$ cat src/rtl/m1_sha_pkg.sv
// rtl/m1_sha_pkg.sv - SHA-256 constants, FSM state type and round helper functions
// Purpose : shared by m1_round_ctrl and m1_msg_sched.
// Contents: ROUNDS, LOAD_CYC, state_e, K[0:63] round constants,
//           S0/S1 (compression sigmas), s0/s1 (schedule sigmas), Ch, Maj.
package m1_sha_pkg;

    localparam int ROUNDS   = 64;
    localparam int LOAD_CYC = 4;

    typedef enum logic [1:0] {
        ST_IDLE  = 2'd0,
        ST_LOAD  = 2'd1,
        ST_ROUND = 2'd2,
        ST_FINAL = 2'd3
    } state_e;

    localparam logic [31:0] K [0:63] = '{
        32'h428a2f98, 32'h71374491, 32'hb5c0fbcf, 32'he9b5dba5,
        32'h3956c25b, 32'h59f111f1, 32'h923f82a4, 32'hab1c5ed5,
        32'hd807aa98, 32'h12835b01, 32'h243185be, 32'h550c7dc3,
        32'h72be5d74, 32'h80deb1fe, 32'h9bdc06a7, 32'hc19bf174,
        32'he49b69c1, 32'hefbe4786, 32'h0fc19dc6, 32'h240ca1cc,
        32'h2de92c6f, 32'h4a7484aa, 32'h5cb0a9dc, 32'h76f988da,
        32'h983e5152, 32'ha831c66d, 32'hb00327c8, 32'hbf597fc7,
        32'hc6e00bf3, 32'hd5a79147, 32'h06ca6351, 32'h14292967,
        32'h27b70a85, 32'h2e1b2138, 32'h4d2c6dfc, 32'h53380d13,
        32'h650a7354, 32'h766a0abb, 32'h81c2c92e, 32'h92722c85,
        32'ha2bfe8a1, 32'ha81a664b, 32'hc24b8b70, 32'hc76c51a3,
        32'hd192e819, 32'hd6990624, 32'hf40e3585, 32'h106aa070,
        32'h19a4c116, 32'h1e376c08, 32'h2748774c, 32'h34b0bcb5,
        32'h391c0cb3, 32'h4ed8aa4a, 32'h5b9cca4f, 32'h682e6ff3,
        32'h748f82ee, 32'h78a5636f, 32'h84c87814, 32'h8cc70208,
        32'h90befffa, 32'ha4506ceb, 32'hbef9a3f7, 32'hc67178f2
    };

    function automatic logic [31:0] rotr(input logic [31:0] x, input int n);
        return (x >> n) | (x << (32 - n));
    endfunction

    function automatic logic [31:0] S0(input logic [31:0] x);
        return rotr(x, 2) ^ rotr(x, 13) ^ rotr(x, 22);
    endfunction

    function automatic logic [31:0] S1(input logic [31:0] x);
        return rotr(x, 6) ^ rotr(x, 11) ^ rotr(x, 25);
    endfunction

    function automatic logic [31:0] s0(input logic [31:0] x);
        return rotr(x, 7) ^ rotr(x, 18) ^ (x >> 3);
    endfunction

    function automatic logic [31:0] s1(input logic [31:0] x);
        return rotr(x, 17) ^ rotr(x, 19) ^ (x >> 10);
    endfunction

    function automatic logic [31:0] Ch(input logic [31:0] x, input logic [31:0] y,
                                       input logic [31:0] z);
        return (x & y) ^ (~x & z);
    endfunction

    function automatic logic [31:0] Maj(input logic [31:0] x, input logic [31:0] y,
                                        input logic [31:0] z);
        return (x & y) ^ (x & z) ^ (y & z);
    endfunction

endpackage

$ cat src/rtl/m1_msg_sched.sv
// rtl/m1_msg_sched.sv - SHA-256 message schedule, 16-word sliding W window
// Purpose : holds W[t..t+15]; head word is W[t] for the current round.
// Ports   : clk_h, rst_h (sync active-high), load_i + blk_i (W0 = [511:480]),
//           shift_i (advance one round), w_o (window head W[t]).
module m1_msg_sched
    import m1_sha_pkg::*;
(
    input  logic         clk_h,
    input  logic         rst_h,
    input  logic         load_i,
    input  logic [511:0] blk_i,
    input  logic         shift_i,
    output logic [31:0]  w_o
);

    logic [31:0] win_q [0:15];
    logic [31:0] w_new;

    // W[t+16] from the words currently at offsets 14, 9, 1 and 0 of the window
    assign w_new = s1(win_q[14]) + win_q[9] + s0(win_q[1]) + win_q[0];
    assign w_o   = win_q[0];

    always_ff @(posedge clk_h) begin
        if (rst_h) begin
            for (int i = 0; i < 16; i++) win_q[i] <= '0;
        end else if (load_i) begin
            for (int i = 0; i < 16; i++) win_q[i] <= blk_i[511 - 32*i -: 32];
        end else if (shift_i) begin
            for (int i = 0; i < 15; i++) win_q[i] <= win_q[i+1];
            win_q[15] <= w_new;
        end
    end

endmodule

$ cat src/rtl/m1_round_ctrl.sv
// rtl/m1_round_ctrl.sv - SHA-256 compression controller driving the m1_abc_reg shift chain
// Purpose : latches block + midstate, shifts the midstate into a..h, runs 64 rounds,
//           adds feed-forward and presents the digest.
// Ports   : clk_h, rst_h (sync active-high); start, blk_in[511:0], mid_in[255:0];
//           a..h working state in; m1_abc_data_in / m1_e_data_in / m1_abc_en to the
//           register chain; busy, done, digest[255:0].
// Option  : M1_TARGET_CHK_EN adds output hit (digest word H7 == 0), registered with digest.
module m1_round_ctrl
    import m1_sha_pkg::*;
(
    input  logic         clk_h,
    input  logic         rst_h,
    input  logic         start,
    input  logic [511:0] blk_in,
    input  logic [255:0] mid_in,
    input  logic [31:0]  a,
    input  logic [31:0]  b,
    input  logic [31:0]  c,
    input  logic [31:0]  d,
    input  logic [31:0]  e,
    input  logic [31:0]  f,
    input  logic [31:0]  g,
    input  logic [31:0]  h,
    output logic [31:0]  m1_abc_data_in,
    output logic [31:0]  m1_e_data_in,
    output logic         m1_abc_en,
    output logic         busy,
    output logic         done,
`ifdef M1_TARGET_CHK_EN
    output logic         hit,
`endif
    output logic [255:0] digest
);

    localparam logic [5:0] LOAD_LAST  = 6'(LOAD_CYC - 1);
    localparam logic [5:0] ROUND_LAST = 6'(ROUNDS - 1);

    state_e       state_q;
    logic [5:0]   ctr_q;
    logic         en_q;
    logic         busy_q;
    logic         done_q;
    logic [255:0] mid_q;
    logic [255:0] digest_q;
    logic [255:0] ffwd_d;
    logic         hit_q;

    logic [31:0]  h_w  [0:7];
    logic [31:0]  st_w [0:7];
    logic [31:0]  w_t;
    logic [31:0]  t1;
    logic [31:0]  t2;
    logic [1:0]   ld_idx;
    logic         sched_load;
    logic         sched_shift;

    assign sched_load  = (state_q == ST_IDLE) && start;
    assign sched_shift = (state_q == ST_ROUND);

    m1_msg_sched u_sched (
        .clk_h   (clk_h),
        .rst_h   (rst_h),
        .load_i  (sched_load),
        .blk_i   (blk_in),
        .shift_i (sched_shift),
        .w_o     (w_t)
    );

    always_comb begin
        for (int i = 0; i < 8; i++) h_w[i] = mid_q[255 - 32*i -: 32];
    end

    assign st_w = '{a, b, c, d, e, f, g, h};

    // Round datapath works directly off the live a..h so each round's result
    // is shifted in on the same edge that ends the round.
    assign t1 = h + S1(e) + Ch(e, f, g) + K[ctr_q] + w_t;
    assign t2 = S0(a) + Maj(a, b, c);

    // LOAD shifts H3..H0 into the abc side and H7..H4 into the e side, so the
    // last words shifted (H0, H4) end up at the heads a and e.
    assign ld_idx = 2'd3 - ctr_q[1:0];

    always_comb begin
        m1_abc_data_in = '0;
        m1_e_data_in   = '0;
        case (state_q)
            ST_LOAD: begin
                m1_abc_data_in = h_w[{1'b0, ld_idx}];
                m1_e_data_in   = h_w[{1'b1, ld_idx}];
            end
            ST_ROUND: begin
                m1_abc_data_in = t1 + t2;
                m1_e_data_in   = d + t1;
            end
            default: ;
        endcase
    end

    always_comb begin
        ffwd_d = '0;
        for (int i = 0; i < 8; i++) ffwd_d[255 - 32*i -: 32] = h_w[i] + st_w[i];
    end

    always_ff @(posedge clk_h) begin
        if (rst_h) begin
            state_q  <= ST_IDLE;
            ctr_q    <= '0;
            en_q     <= 1'b0;
            busy_q   <= 1'b0;
            done_q   <= 1'b0;
            mid_q    <= '0;
            digest_q <= '0;
            hit_q    <= 1'b0;
        end else begin
            done_q <= 1'b0;
            case (state_q)
                ST_IDLE: begin
                    if (start) begin
                        mid_q   <= mid_in;
                        ctr_q   <= '0;
                        en_q    <= 1'b1;
                        busy_q  <= 1'b1;
                        hit_q   <= 1'b0;
                        state_q <= ST_LOAD;
                    end
                end
                ST_LOAD: begin
                    if (ctr_q == LOAD_LAST) begin
                        ctr_q   <= '0;
                        state_q <= ST_ROUND;
                    end else begin
                        ctr_q <= ctr_q + 6'd1;
                    end
                end
                ST_ROUND: begin
                    // 6-bit counter rolls 63 -> 0 exactly as the FSM leaves ROUND
                    ctr_q <= ctr_q + 6'd1;
                    if (ctr_q == ROUND_LAST) begin
                        en_q    <= 1'b0;
                        state_q <= ST_FINAL;
                    end
                end
                ST_FINAL: begin
                    digest_q <= ffwd_d;
                    hit_q    <= (ffwd_d[31:0] == 32'h0);
                    done_q   <= 1'b1;
                    busy_q   <= 1'b0;
                    state_q  <= ST_IDLE;
                end
                default: state_q <= ST_IDLE;
            endcase
        end
    end

    assign m1_abc_en = en_q;
    assign busy      = busy_q;
    assign done      = done_q;
    assign digest    = digest_q;

`ifdef M1_TARGET_CHK_EN
    assign hit = hit_q;
`else
    // Without the target check the flag register is dead and is trimmed away.
    logic unused_hit;
    assign unused_hit = hit_q;
`endif

endmodule

$ cat config.mk
export PLATFORM = asap7
export DESIGN_NAME = m1_round_ctrl
export DESIGN_NICKNAME = d
export VERILOG_FILES = /design/src/rtl/m1_sha_pkg.sv /design/src/rtl/m1_msg_sched.sv /design/src/rtl/m1_round_ctrl.sv
export SDC_FILE = /design/constraint.sdc
export NUM_CORES = 2
export LEC_CHECK = 0
export BUFFER_PORTS_ARGS = -buffer_cell BUFx2_ASAP7_75t_R
export CORE_UTILIZATION = 50
export CORNER = BC
export CTS_CLUSTER_SIZE = 25
export DETAILED_ROUTE_END_ITERATION = 12
export PLACE_DENSITY = 0.73
export SLEW_MARGIN = 0
export SYNTH_ARGS = -nofsm -noshare
export SYNTH_HDL_FRONTEND = slang
export SYNTH_SLANG_ARGS = --single-unit
$ cat constraint.sdc
# times in ps, capacitances in fF
create_clock -name clk_h -period 1520 [get_ports clk_h]
set_input_delay 304 -clock clk_h [delete_from_list [all_inputs] [get_ports clk_h]]
set_output_delay 304 -clock clk_h [all_outputs]
set_load 2 [all_outputs]
$ cat asap7_excerpts/config.mk
# Excerpt of asap7/config.mk
# A value set with ?= is a default, which the design's own settings replace.
export DONT_USE_CELLS          = *x1p*_ASAP7* *xp*_ASAP7*
export DONT_USE_CELLS          += SDF* ICG*
export PLACE_DENSITY ?= 0.60
export MIN_ROUTING_LAYER       ?= M2
export MIN_CLK_ROUTING_LAYER   ?= M4
export MAX_ROUTING_LAYER       ?= M7
$ cat asap7_excerpts/tech.lef
# Excerpt of asap7/lef/asap7_tech_1x_201209.lef
LAYER M2
  TYPE ROUTING ;
  DIRECTION HORIZONTAL ;
  WIDTH 0.018 ;
  PITCH 0.045 0.036 ;
END M2
LAYER M3
  TYPE ROUTING ;
  DIRECTION VERTICAL ;
  PITCH 0.036 ;
  WIDTH 0.018 ;
END M3
LAYER M4
  TYPE ROUTING ;
  DIRECTION HORIZONTAL ;
  PITCH 0.048 ;
  WIDTH 0.024 ;
END M4
LAYER M5
  TYPE ROUTING ;
  DIRECTION VERTICAL ;
  PITCH 0.048 ;
  WIDTH 0.024 ;
END M5
LAYER M6
  TYPE ROUTING ;
  DIRECTION HORIZONTAL ;
  PITCH 0.064 ;
  WIDTH 0.032 ;
END M6
LAYER M7
  TYPE ROUTING ;
  DIRECTION VERTICAL ;
  PITCH 0.064 ;
  WIDTH 0.032 ;
  TYPE ROUTING ;
  DIRECTION VERTICAL ;
END M7
# Excerpt of asap7/lef/asap7sc7p5t_28_R_1x_220121a.lef
SITE asap7sc7p5t
  CLASS CORE ;
  SIZE 0.054 BY 0.270 ;
END asap7sc7p5t
$ cat asap7_excerpts/setRC.tcl
# Excerpt of asap7/setRC.tcl
# Resistance in kohm and capacitance in fF, per um of wire. Final timing uses extracted values instead.
set_layer_rc -layer M2 -resistance 4.62311E-02 -capacitance 1.84542E-01
set_layer_rc -layer M3 -resistance 3.63251E-02 -capacitance 1.53955E-01
set_layer_rc -layer M4 -resistance 2.03083E-02 -capacitance 1.89434E-01
set_layer_rc -layer M5 -resistance 1.93005E-02 -capacitance 1.71593E-01
set_layer_rc -layer M6 -resistance 1.18619E-02 -capacitance 1.76146E-01
set_layer_rc -layer M7 -resistance 1.25311E-02 -capacitance 1.47030E-01
set_wire_rc -signal -resistance 3.23151E-02 -capacitance 1.73323E-01
set_wire_rc -clock -resistance 5.13971E-02 -capacitance 1.44549E-01
$ cat asap7_excerpts/cells.lib
/* Parts of the Liberty data used for synthesis and timing (excerpt, values as in the source). It
   holds, for a selection of cell families, the type with the most instances after synthesis. Some
   cells of the worst setup path after synthesis are included. Some of that path's arcs have their
   delay table, in full. Of an arc's conditions, only those that set its delay on the path are kept.
   Further tables are examples, with their first few index points only. Units and nominal
   conditions, the same in each file, are given once. Everything else is left out. */
/* asap7/lib/NLDM/asap7sc7p5t_AO_RVT_FF_nldm_211120.lib.gz */
library (asap7sc7p5t_AO_RVT_FF_nldm_211120) {
  delay_model : table_lookup;
  capacitive_load_unit (1,ff);
  leakage_power_unit : "1pW";
  time_unit : "1ps";
  voltage_unit : "1V";
  nom_temperature : 0;
  nom_voltage : 0.77;
  operating_conditions (PVT_0P77V_0C) {
    process : 1;
    temperature : 0;
    voltage : 0.77;
  }
  lu_table_template (delay_template_7x7_x1) {
    variable_1 : input_net_transition;
    variable_2 : total_output_net_capacitance;
  }
  cell (AO21x1_ASAP7_75t_R) {
    area : 0.08748;
    pin (Y) {
      direction : output;
      function : "(A1 * A2) + (B)";
      timing () {
        related_pin : "A2";
        timing_sense : positive_unate;
        timing_type : combinational;
        cell_rise (delay_template_7x7_x1) {
          index_1 ("5, 10, 20, 40, 80, 160, 320");
          index_2 ("0.72, 1.44, 2.88, 5.76, 11.52, 23.04, 46.08");
          values ( \
            "12.3905, 14.6609, 18.7278, 26.4243, 41.5564, 71.7318, 132", \
            "13.773, 16.0403, 20.1113, 27.8128, 42.9539, 73.1253, 133.401", \
            "15.9433, 18.2661, 22.3658, 30.0145, 45.1426, 75.31, 135.583", \
            "18.6427, 20.9522, 25.113, 32.9493, 48.1292, 78.3025, 138.572", \
            "22.2918, 24.644, 28.7704, 36.5386, 51.8416, 82.3442, 142.557", \
            "26.7957, 29.3292, 33.5759, 41.3537, 56.4963, 86.8103, 147.537", \
            "31.6977, 34.6586, 39.2014, 47.1008, 62.3716, 92.7601, 153.257" \
          );
        }
      }
    }
    pin (A1) {
      direction : input;
      capacitance : 0.620008;
    }
    pin (A2) {
      direction : input;
      capacitance : 0.634173;
    }
    pin (B) {
      direction : input;
      capacitance : 0.634463;
    }
  }
}
/* asap7/lib/NLDM/asap7sc7p5t_INVBUF_RVT_FF_nldm_220122.lib.gz */
library (asap7sc7p5t_INVBUF_RVT_FF_nldm_211120) {
  cell (INVx1_ASAP7_75t_R) {
    area : 0.04374;
    leakage_power () {
      value : 32.6162;
    }
    pin (Y) {
      direction : output;
      function : "!A";
    }
    pin (A) {
      direction : input;
      capacitance : 0.683716;
    }
  }
}
/* asap7/lib/NLDM/asap7sc7p5t_OA_RVT_FF_nldm_211120.lib.gz */
library (asap7sc7p5t_OA_RVT_FF_nldm_211120) {
  lu_table_template (delay_template_7x7_x1) {
    variable_1 : input_net_transition;
    variable_2 : total_output_net_capacitance;
  }
  cell (OA211x2_ASAP7_75t_R) {
    area : 0.11664;
    leakage_power () {
      value : 109.87;
    }
    pin (Y) {
      direction : output;
      function : "(A1 * B * C) + (A2 * B * C)";
    }
    pin (A1) {
      direction : input;
      capacitance : 0.541166;
    }
    pin (A2) {
      direction : input;
      capacitance : 0.570419;
    }
    pin (B) {
      direction : input;
      capacitance : 0.437017;
    }
    pin (C) {
      direction : input;
      capacitance : 0.447261;
    }
  }
  cell (OA21x2_ASAP7_75t_R) {
    area : 0.10206;
    pin (Y) {
      direction : output;
      function : "(A1 * B) + (A2 * B)";
      timing () {
        related_pin : "A1";
        timing_sense : positive_unate;
        timing_type : combinational;
        cell_fall (delay_template_7x7_x1) {
          index_1 ("5, 10, 20, 40, 80, 160, 320");
          index_2 ("1.44, 2.88, 5.76, 11.52, 23.04, 46.08, 92.16");
          values ( \
            "16.9888, 19.4744, 23.5925, 30.8285, 44.4644, 71.2803, 124.764", \
            "18.0556, 20.5361, 24.6566, 31.9028, 45.534, 72.3642, 125.871", \
            "20.2547, 22.7275, 26.8179, 34.0033, 47.6281, 74.5127, 127.923", \
            "23.7309, 26.284, 30.5035, 37.8566, 51.5199, 78.3427, 131.831", \
            "29.0106, 31.7012, 36.047, 43.5237, 57.2979, 84.1206, 137.581", \
            "36.7434, 39.6477, 44.2654, 51.9074, 65.7758, 92.7177, 146.326", \
            "48.0763, 51.3305, 56.2412, 64.256, 78.4745, 105.434, 158.912" \
          );
        }
      }
    }
    pin (A1) {
      direction : input;
      capacitance : 0.618357;
    }
    pin (A2) {
      direction : input;
      capacitance : 0.64849;
    }
    pin (B) {
      direction : input;
      capacitance : 0.636321;
    }
  }
}
/* asap7/lib/NLDM/asap7sc7p5t_SIMPLE_RVT_FF_nldm_211120.lib.gz */
library (asap7sc7p5t_SIMPLE_RVT_FF_nldm_250407) {
  lu_table_template (delay_template_7x7) {
    variable_1 : input_net_transition;
    variable_2 : total_output_net_capacitance;
  }
  cell (FAx1_ASAP7_75t_R) {
    area : 0.20412;
    pin (CON) {
      direction : output;
      function : "(!A * !B) + (!A * !CI) + (!B * !CI)";
    }
    pin (SN) {
      direction : output;
      function : "(A * B * !CI) + (A * !B * CI) + (!A * B * CI) + (!A * !B * !CI)";
      timing () {
        related_pin : "CI";
        timing_sense : positive_unate;
        timing_type : combinational;
        when : "(A * !B)";
        cell_rise (delay_template_7x7) {
          index_1 ("5, 10, 20, 40, 80, 160, 320");
          index_2 ("0.72, 1.44, 2.88, 5.76, 11.52, 23.04, 46.08");
          values ( \
            "25.2989, 34.1257, 51.5621, 86.2676, 155.573, 294.061, 571.145", \
            "26.6817, 35.5693, 53.0608, 87.8148, 157.111, 295.631, 572.343", \
            "29.3073, 38.3929, 56.0334, 90.845, 160.242, 298.621, 575.542", \
            "33.3729, 43.3917, 61.7854, 96.9287, 166.413, 304.866, 581.686", \
            "39.1157, 50.5266, 71.0617, 108.455, 178.766, 317.382, 594.239", \
            "46.3712, 59.7343, 83.8411, 126.162, 201.722, 342.329, 619.291", \
            "55.4028, 71.3028, 99.82, 149.57, 235.904, 388.049, 669.512" \
          );
        }
      }
    }
    pin (A) {
      direction : input;
      capacitance : 2.04328;
    }
    pin (B) {
      direction : input;
      capacitance : 2.24198;
    }
    pin (CI) {
      direction : input;
      capacitance : 1.65129;
    }
  }
  cell (NAND2x1_ASAP7_75t_R) {
    area : 0.08748;
    cell_leakage_power : 73.0228;
    leakage_power () {
      value : 73.0228;
    }
    pin (Y) {
      direction : output;
      function : "(!A) + (!B)";
    }
    pin (A) {
      direction : input;
      capacitance : 1.07898;
    }
    pin (B) {
      direction : input;
      capacitance : 1.08055;
    }
  }
  cell (XNOR2x2_ASAP7_75t_R) {
    area : 0.16038;
    cell_leakage_power : 154.365;
    leakage_power () {
      value : 154.365;
    }
    pin (Y) {
      direction : output;
      function : "(A * B) + (!A * !B)";
    }
    pin (A) {
      direction : input;
      capacitance : 1.08224;
    }
    pin (B) {
      direction : input;
      capacitance : 1.01434;
    }
  }
}
/* asap7/lib/NLDM/asap7sc7p5t_SEQ_RVT_FF_nldm_220123.lib */
library (asap7sc7p5t_SEQ_RVT_FF_nldm_220123) {
  power_lut_template (passive_power_template_7x1) {
    variable_1 : input_transition_time;
  }
  cell (DFFHQNx1_ASAP7_75t_R) {
    area : 0.2916;
    leakage_power () {
      value : 150.698;
    }
    pin (QN) {
      direction : output;
      function : "IQN";
    }
    pin (CLK) {
      direction : input;
      capacitance : 0.52201;
      internal_power () {
        when : "(!D * !QN)";
        fall_power (passive_power_template_7x1) {
          index_1 ("5, 10");
          values ( \
            "0.729938, 0.724046" \
          );
        }
      }
    }
    pin (D) {
      direction : input;
      capacitance : 0.62135;
    }
    ff (IQN,IQNN) {
      clocked_on : "CLK";
      next_state : "!D";
    }
  }
}
The excerpt's cells in the synthesized netlist
{"lib_cell": "INVx1", "n": 1203, "total_area_um2": 52.619}
{"lib_cell": "DFFHQNx1", "n": 1035, "total_area_um2": 301.806}
{"lib_cell": "OA211x2", "n": 872, "total_area_um2": 101.710}
{"lib_cell": "NAND2x1", "n": 695, "total_area_um2": 60.799}
{"lib_cell": "XNOR2x2", "n": 646, "total_area_um2": 103.605}
{"lib_cell": "AO21x1", "n": 449, "total_area_um2": 39.279}
{"lib_cell": "OA21x2", "n": 277, "total_area_um2": 28.271}
{"lib_cell": "FAx1", "n": 208, "total_area_um2": 42.457}
{"lib_cell": "other types (41)", "n": 3204, "total_area_um2": 368.276}
{"lib_cell": "all cells", "n": 8589, "total_area_um2": 1098.822}

Cell delays on the worst setup path before layout
No wires, ideal clock.
{"block": "synth_path_start", "path_type": "input -> output", "port_arrival_ps": 304.0}
{"lib_cell": "BUFx2", "pins": "A->Y", "edge_in_out": "rise->rise", "input_slew_ps": 0.0, "output_load_fF": 8.54, "cell_delay_ps": 21.5, "out_arrival_ps": 325.5}
{"lib_cell": "XNOR2x2", "pins": "A->Y", "edge_in_out": "rise->fall", "input_slew_ps": 28.1, "output_load_fF": 0.92, "cell_delay_ps": 28.6, "out_arrival_ps": 354.1}
{"lib_cell": "XNOR2x2", "pins": "B->Y", "edge_in_out": "fall->rise", "input_slew_ps": 7.6, "output_load_fF": 1.65, "cell_delay_ps": 21.4, "out_arrival_ps": 375.4}
{"lib_cell": "FAx1", "pins": "CI->SN", "edge_in_out": "rise->rise", "input_slew_ps": 9.5, "output_load_fF": 2.24, "cell_delay_ps": 45.1, "out_arrival_ps": 420.6}
{"lib_cell": "FAx1", "pins": "B->SN", "edge_in_out": "rise->fall", "input_slew_ps": 50.2, "output_load_fF": 2.24, "cell_delay_ps": 58.4, "out_arrival_ps": 479.0}
{"lib_cell": "FAx1", "pins": "B->SN", "edge_in_out": "fall->rise", "input_slew_ps": 41.5, "output_load_fF": 4.54, "cell_delay_ps": 81.1, "out_arrival_ps": 560.1}
{"lib_cell": "XNOR2x2", "pins": "B->Y", "edge_in_out": "rise->fall", "input_slew_ps": 89.7, "output_load_fF": 4.57, "cell_delay_ps": 39.6, "out_arrival_ps": 599.7}
{"lib_cell": "NOR2x1", "pins": "A->Y", "edge_in_out": "fall->rise", "input_slew_ps": 17.7, "output_load_fF": 1.76, "cell_delay_ps": 12.5, "out_arrival_ps": 612.2}
{"lib_cell": "NAND2x1", "pins": "B->Y", "edge_in_out": "rise->fall", "input_slew_ps": 15.5, "output_load_fF": 3.48, "cell_delay_ps": 13.8, "out_arrival_ps": 626.1}
{"lib_cell": "OA22x2", "pins": "B2->Y", "edge_in_out": "fall->fall", "input_slew_ps": 19.8, "output_load_fF": 2.87, "cell_delay_ps": 25.8, "out_arrival_ps": 651.9}
{"lib_cell": "OA211x2", "pins": "B->Y", "edge_in_out": "fall->fall", "input_slew_ps": 12.3, "output_load_fF": 1.33, "cell_delay_ps": 27.7, "out_arrival_ps": 679.6}
{"lib_cell": "BUFx6f", "pins": "A->Y", "edge_in_out": "fall->fall", "input_slew_ps": 11.0, "output_load_fF": 6.77, "cell_delay_ps": 15.8, "out_arrival_ps": 695.3}
{"lib_cell": "[9 not listed]"}
{"lib_cell": "OR2x2", "pins": "B->Y", "edge_in_out": "fall->fall", "input_slew_ps": 8.2, "output_load_fF": 0.63, "cell_delay_ps": 15.8, "out_arrival_ps": 889.0}
{"lib_cell": "AO21x1", "pins": "B->Y", "edge_in_out": "fall->fall", "input_slew_ps": 6.0, "output_load_fF": 1.71, "cell_delay_ps": 18.1, "out_arrival_ps": 907.1}
{"lib_cell": "AO31x2", "pins": "A2->Y", "edge_in_out": "fall->fall", "input_slew_ps": 11.8, "output_load_fF": 2.55, "cell_delay_ps": 17.3, "out_arrival_ps": 924.4}
{"lib_cell": "AO21x1", "pins": "A2->Y", "edge_in_out": "fall->fall", "input_slew_ps": 9.7, "output_load_fF": 1.70, "cell_delay_ps": 17.6, "out_arrival_ps": 942.1}
{"lib_cell": "OA21x2", "pins": "A1->Y", "edge_in_out": "fall->fall", "input_slew_ps": 11.8, "output_load_fF": 2.16, "cell_delay_ps": 19.7, "out_arrival_ps": 961.7}
{"lib_cell": "MAJx2", "pins": "C->Y", "edge_in_out": "fall->fall", "input_slew_ps": 9.9, "output_load_fF": 0.65, "cell_delay_ps": 19.4, "out_arrival_ps": 981.2}
{"lib_cell": "OA21x2", "pins": "A2->Y", "edge_in_out": "fall->fall", "input_slew_ps": 8.0, "output_load_fF": 1.52, "cell_delay_ps": 17.9, "out_arrival_ps": 999.0}
{"lib_cell": "OA211x2", "pins": "C->Y", "edge_in_out": "fall->fall", "input_slew_ps": 8.3, "output_load_fF": 1.63, "cell_delay_ps": 28.5, "out_arrival_ps": 1027.6}
{"lib_cell": "OA211x2", "pins": "A1->Y", "edge_in_out": "fall->fall", "input_slew_ps": 11.7, "output_load_fF": 1.13, "cell_delay_ps": 23.2, "out_arrival_ps": 1050.7}
{"lib_cell": "AO32x1", "pins": "A1->Y", "edge_in_out": "fall->fall", "input_slew_ps": 10.5, "output_load_fF": 0.92, "cell_delay_ps": 20.9, "out_arrival_ps": 1071.6}
{"lib_cell": "XNOR2x2", "pins": "B->Y", "edge_in_out": "fall->rise", "input_slew_ps": 9.7, "output_load_fF": 0.63, "cell_delay_ps": 20.4, "out_arrival_ps": 1092.0}
{"lib_cell": "AO21x1", "pins": "A2->Y", "edge_in_out": "rise->rise", "input_slew_ps": 6.6, "output_load_fF": 2.00, "cell_delay_ps": 16.7, "out_arrival_ps": 1108.7}
{"block": "synth_path_end", "arrival_time_ps": 1108.7, "t_required_ps": 1216.0, "path_slack_ps": 107.3}

==> summary.md <==
| Metric | Value |
|---|---|
| CTS H-tree depth | 2 |
| Async SR Flop Fraction | 0% |
| Initial Util | 50.2% |
| CTS tree | built |
| Clk Latency, worst-skew pair | 90 ps |
| Final HPWL DP | 33.1 mm |
| Rows | about 170 |
| Worst setup path startpoint | e[14] |
| M2 Use GR | 41.0% |
| CP startpoint kind | input port |
| Unrepaired setup endpoints after global routing | false |
| Worst slew pin tran | 403 ps |
| Worst Path Required | about 1200 ps |
| Area Growth Syn to Fin | 9.83% |
| Syn_area_per_cell | 0.128 µm² |
| Cell Area, Placed | 1170 µm² |
| Hold WS | 30.4 ps |
| Worst-path maximum fanout | 8 |
| Violated checks | max-slew violations |
| Syn nets | 9824 |
| Yosys cell types | between 40 and 50 |
| # hold bufs at CTS | 0 |
| Peak supply drop | 0.00580 V |
| Multi-input combinational cell area | roughly 700 µm² |
| Clock transition at path regs | 15 ps |
| Post-synthesis register bit count | 1035 |
| Gpl congestion | 0.710 |
| Register area | 302 µm² |
| Avg WL per Cell | 4.12 µm |
| GR Util M3 | 36.0% |
| Grt total ovfl | 0 |
| Final hold violation count | 0 |
| GRT Max-Usage Layer | M2 |
| FILL cells | 11000 |
| Post-route minimum period | 1502 ps |
| Crit path capture type | primary output |
| Share of cells above drive strength 1 | between 40% and 50% |
| Worst EP arrival | between 1000 and 1500 ps |
| CTS Buffer Depth | 3 |
| Status | finished, violations left |
| Hold_sp | u_sched.win_q[13][28]$_DFFE_PP_ |
| Worst setup path class | in -> out |
| Root Buffer | BUFx16f |
| Nets | between 10000 and 15000 |
| Commonest non-fill, non-tap cell in the layout | BUFx2 |
| Hold crit path type | reg -> reg |
| Final period util | 98.8% |
| Antenna Cells | 0 |
| Die Area | 2390 µm² |
| Highest clock rate | 666 MHz |
| Core outline area | 2190 µm² |
| Fin area | 1210 µm² |
| GRT Total Usage | a little under 20% |
| Pwr dens | ~6200 nW/µm² |
| Share of the synthesized area in the top cell type | a little over a quarter |
| Leakage power | roughly 840 nW |
| Post-synthesis sequential area ratio | approximately 27% |
| DRC | 0 |
| Ys flop type | DFFHQNx1 |
| Most frequent cells in the layout | 1352 x BUFx2, 1201 x INVx1, 1030 x DFFHQNx1, 872 x OA211x2, 693 x NAND2x1 |
| Cell count after synthesis | 8589 |
| Avg Vias per Cell | a little over 9 |
| Total wire length | 40.8 mm |
| Num Clock Sinks | between 1000 and 1500 |
| Relative slew slack | -25.9% |
| Area leader, netlist | DFFHQNx1 |
| Port Buffers | 1349 |
| CTS buffer count | 57 |
| Slew Limit Fails | 178 |
| Die width | 48.9 µm |
| First-pass GRT wire length | 54.3 mm |
| Largest net degree at the start of global routing | between 150 and 200 |
| Setup TNS | 0 ps |
| GR Util M4 | between 10% and 20% |
| Vias in the first global route | around 77000 |
| Die Ht | 48.9 µm |
| Setup violations, final | 0 |
| Power, Total | 7.47 mW |
| Main area contributors after synthesis | DFFHQNx1 27%, XNOR2x2 9.4%, OA211x2 9.3% |
| Mapped Area | 1100 µm² |
| Yosys Warn Count | 1 |
| DRT Pass-1 Iters | 9 |
| Delay of the slowest critical-path stage | 84 ps |
| Clk_skew | 16.2 ps |
| Via count | 91700 |
| Slowest-stage cell, CP | FAx1 |
| Reg-to-reg critical path startpoint | u_sched.win_q[14][18]$_DFFE_PP_ |
| Max cap viols | 0 |
| DRT iter0 DRCs | 3154 |
| Ports | 1350 |
| Post-route ant nets | 0 |
-- Yosys cell counts, drive strengths merged, types with 176 or more instances --
cell type,count
FA,208
OA211,872
XNOR2,648
AO21,452
OA21,277
AOI211,176
AO222,238
BUF,623
MAJ,309
OR3,317
XOR2,273
AND2,357
DFFHQN,1035
INV,1208
NAND2,697
-- sequential cells by signal (all words and copies together) (netlist names) --
name           count
u_sched.win_q    512
digest           256
h_w              256
ctr_q              6
state_q            2
busy               1
done               1
m1_abc_en          1
-- worst paths after layout --
| path | to | slack (ps) | cells past startpoint |
|---|---|---|---|
| setup reg to reg | u_sched.win_q[15][30]$_DFFE_PP_ | 681 | 33 |
| hold reg to reg | u_sched.win_q[12][28]$_DFFE_PP_ | 30 | 1 |
| hold / removal | u_sched.win_q[12][28]$_DFFE_PP_ | 30 | 1 |
| setup / recovery | m1_abc_data_in[30] | 18 | 31 |
-- metrics by stage --
step,std cells,setup slack [ps],utilization (%)
2_1_floorplan,8589,107,-
3_3_place_gp,9800,24.8,53.5
3_5_place_dp,9801,15.6,53.5
4_1_cts,9906,15.1,55.1
5_1_grt,9912,2.24,55.2
6_report,9912,18.5,55.2
-- power breakdown --
part           internal [mW]  total, mW  switching, mW  leakage [nW]
combinational           2.62       5.12           2.50           635
clock                  0.582       1.02          0.435          32.5
sequential              1.22       1.33          0.105           169
total                   4.43       7.47           3.04           836
-- critical path: cells and delay by family --
family | cells | cell delay (ps)
AOI/OAI and AO/OA | 11 | 244
xor gates and xnor gates | 4 | 106
and+or+nand+nor | 5 | 133
buffers and inverters | 4 | 77
adders and majority gates | 7 | 319
-- logic make-up after synthesis --
group	count (synthesis)	synth area share [%]
AOI/OAI and AO/OA	2485	28.0
xor gates and xnor gates	921	13.4
adders and majority gates	517	7.55
buffers and inverters	1831	9.00
DFF	1035	27.5
and+or+nand+nor	1800	14.5
-- layer usage --
layer / vias up / routed length (µm)
M7: - / 1
M5: 54 / 3050
M6: 4 / 101
M1: 30900 / -
M3: 9545 / 17900
M4: 1489 / 7540
M2: 49700 / 12200
-- final cells by class --
class                   count  area share, %
clock inverters            32          0.534
repair buffers           1408           8.78
inverters                1208           4.39
well taps                 433           1.05
multi-input cells        5723           57.9
clock buffers              73           2.32
flip-flops and latches   1035           25.0
-- what timing repair did --
action / 4_1_cts / 5_1_grt
endpoints found under the hold margin: 0 / 0
gates resized for setup: 0 / 0
endpoints found under the setup margin: 0 / 2
setup buffers: 0 / 1
Note: power is estimated with default switching activity, not from simulation.
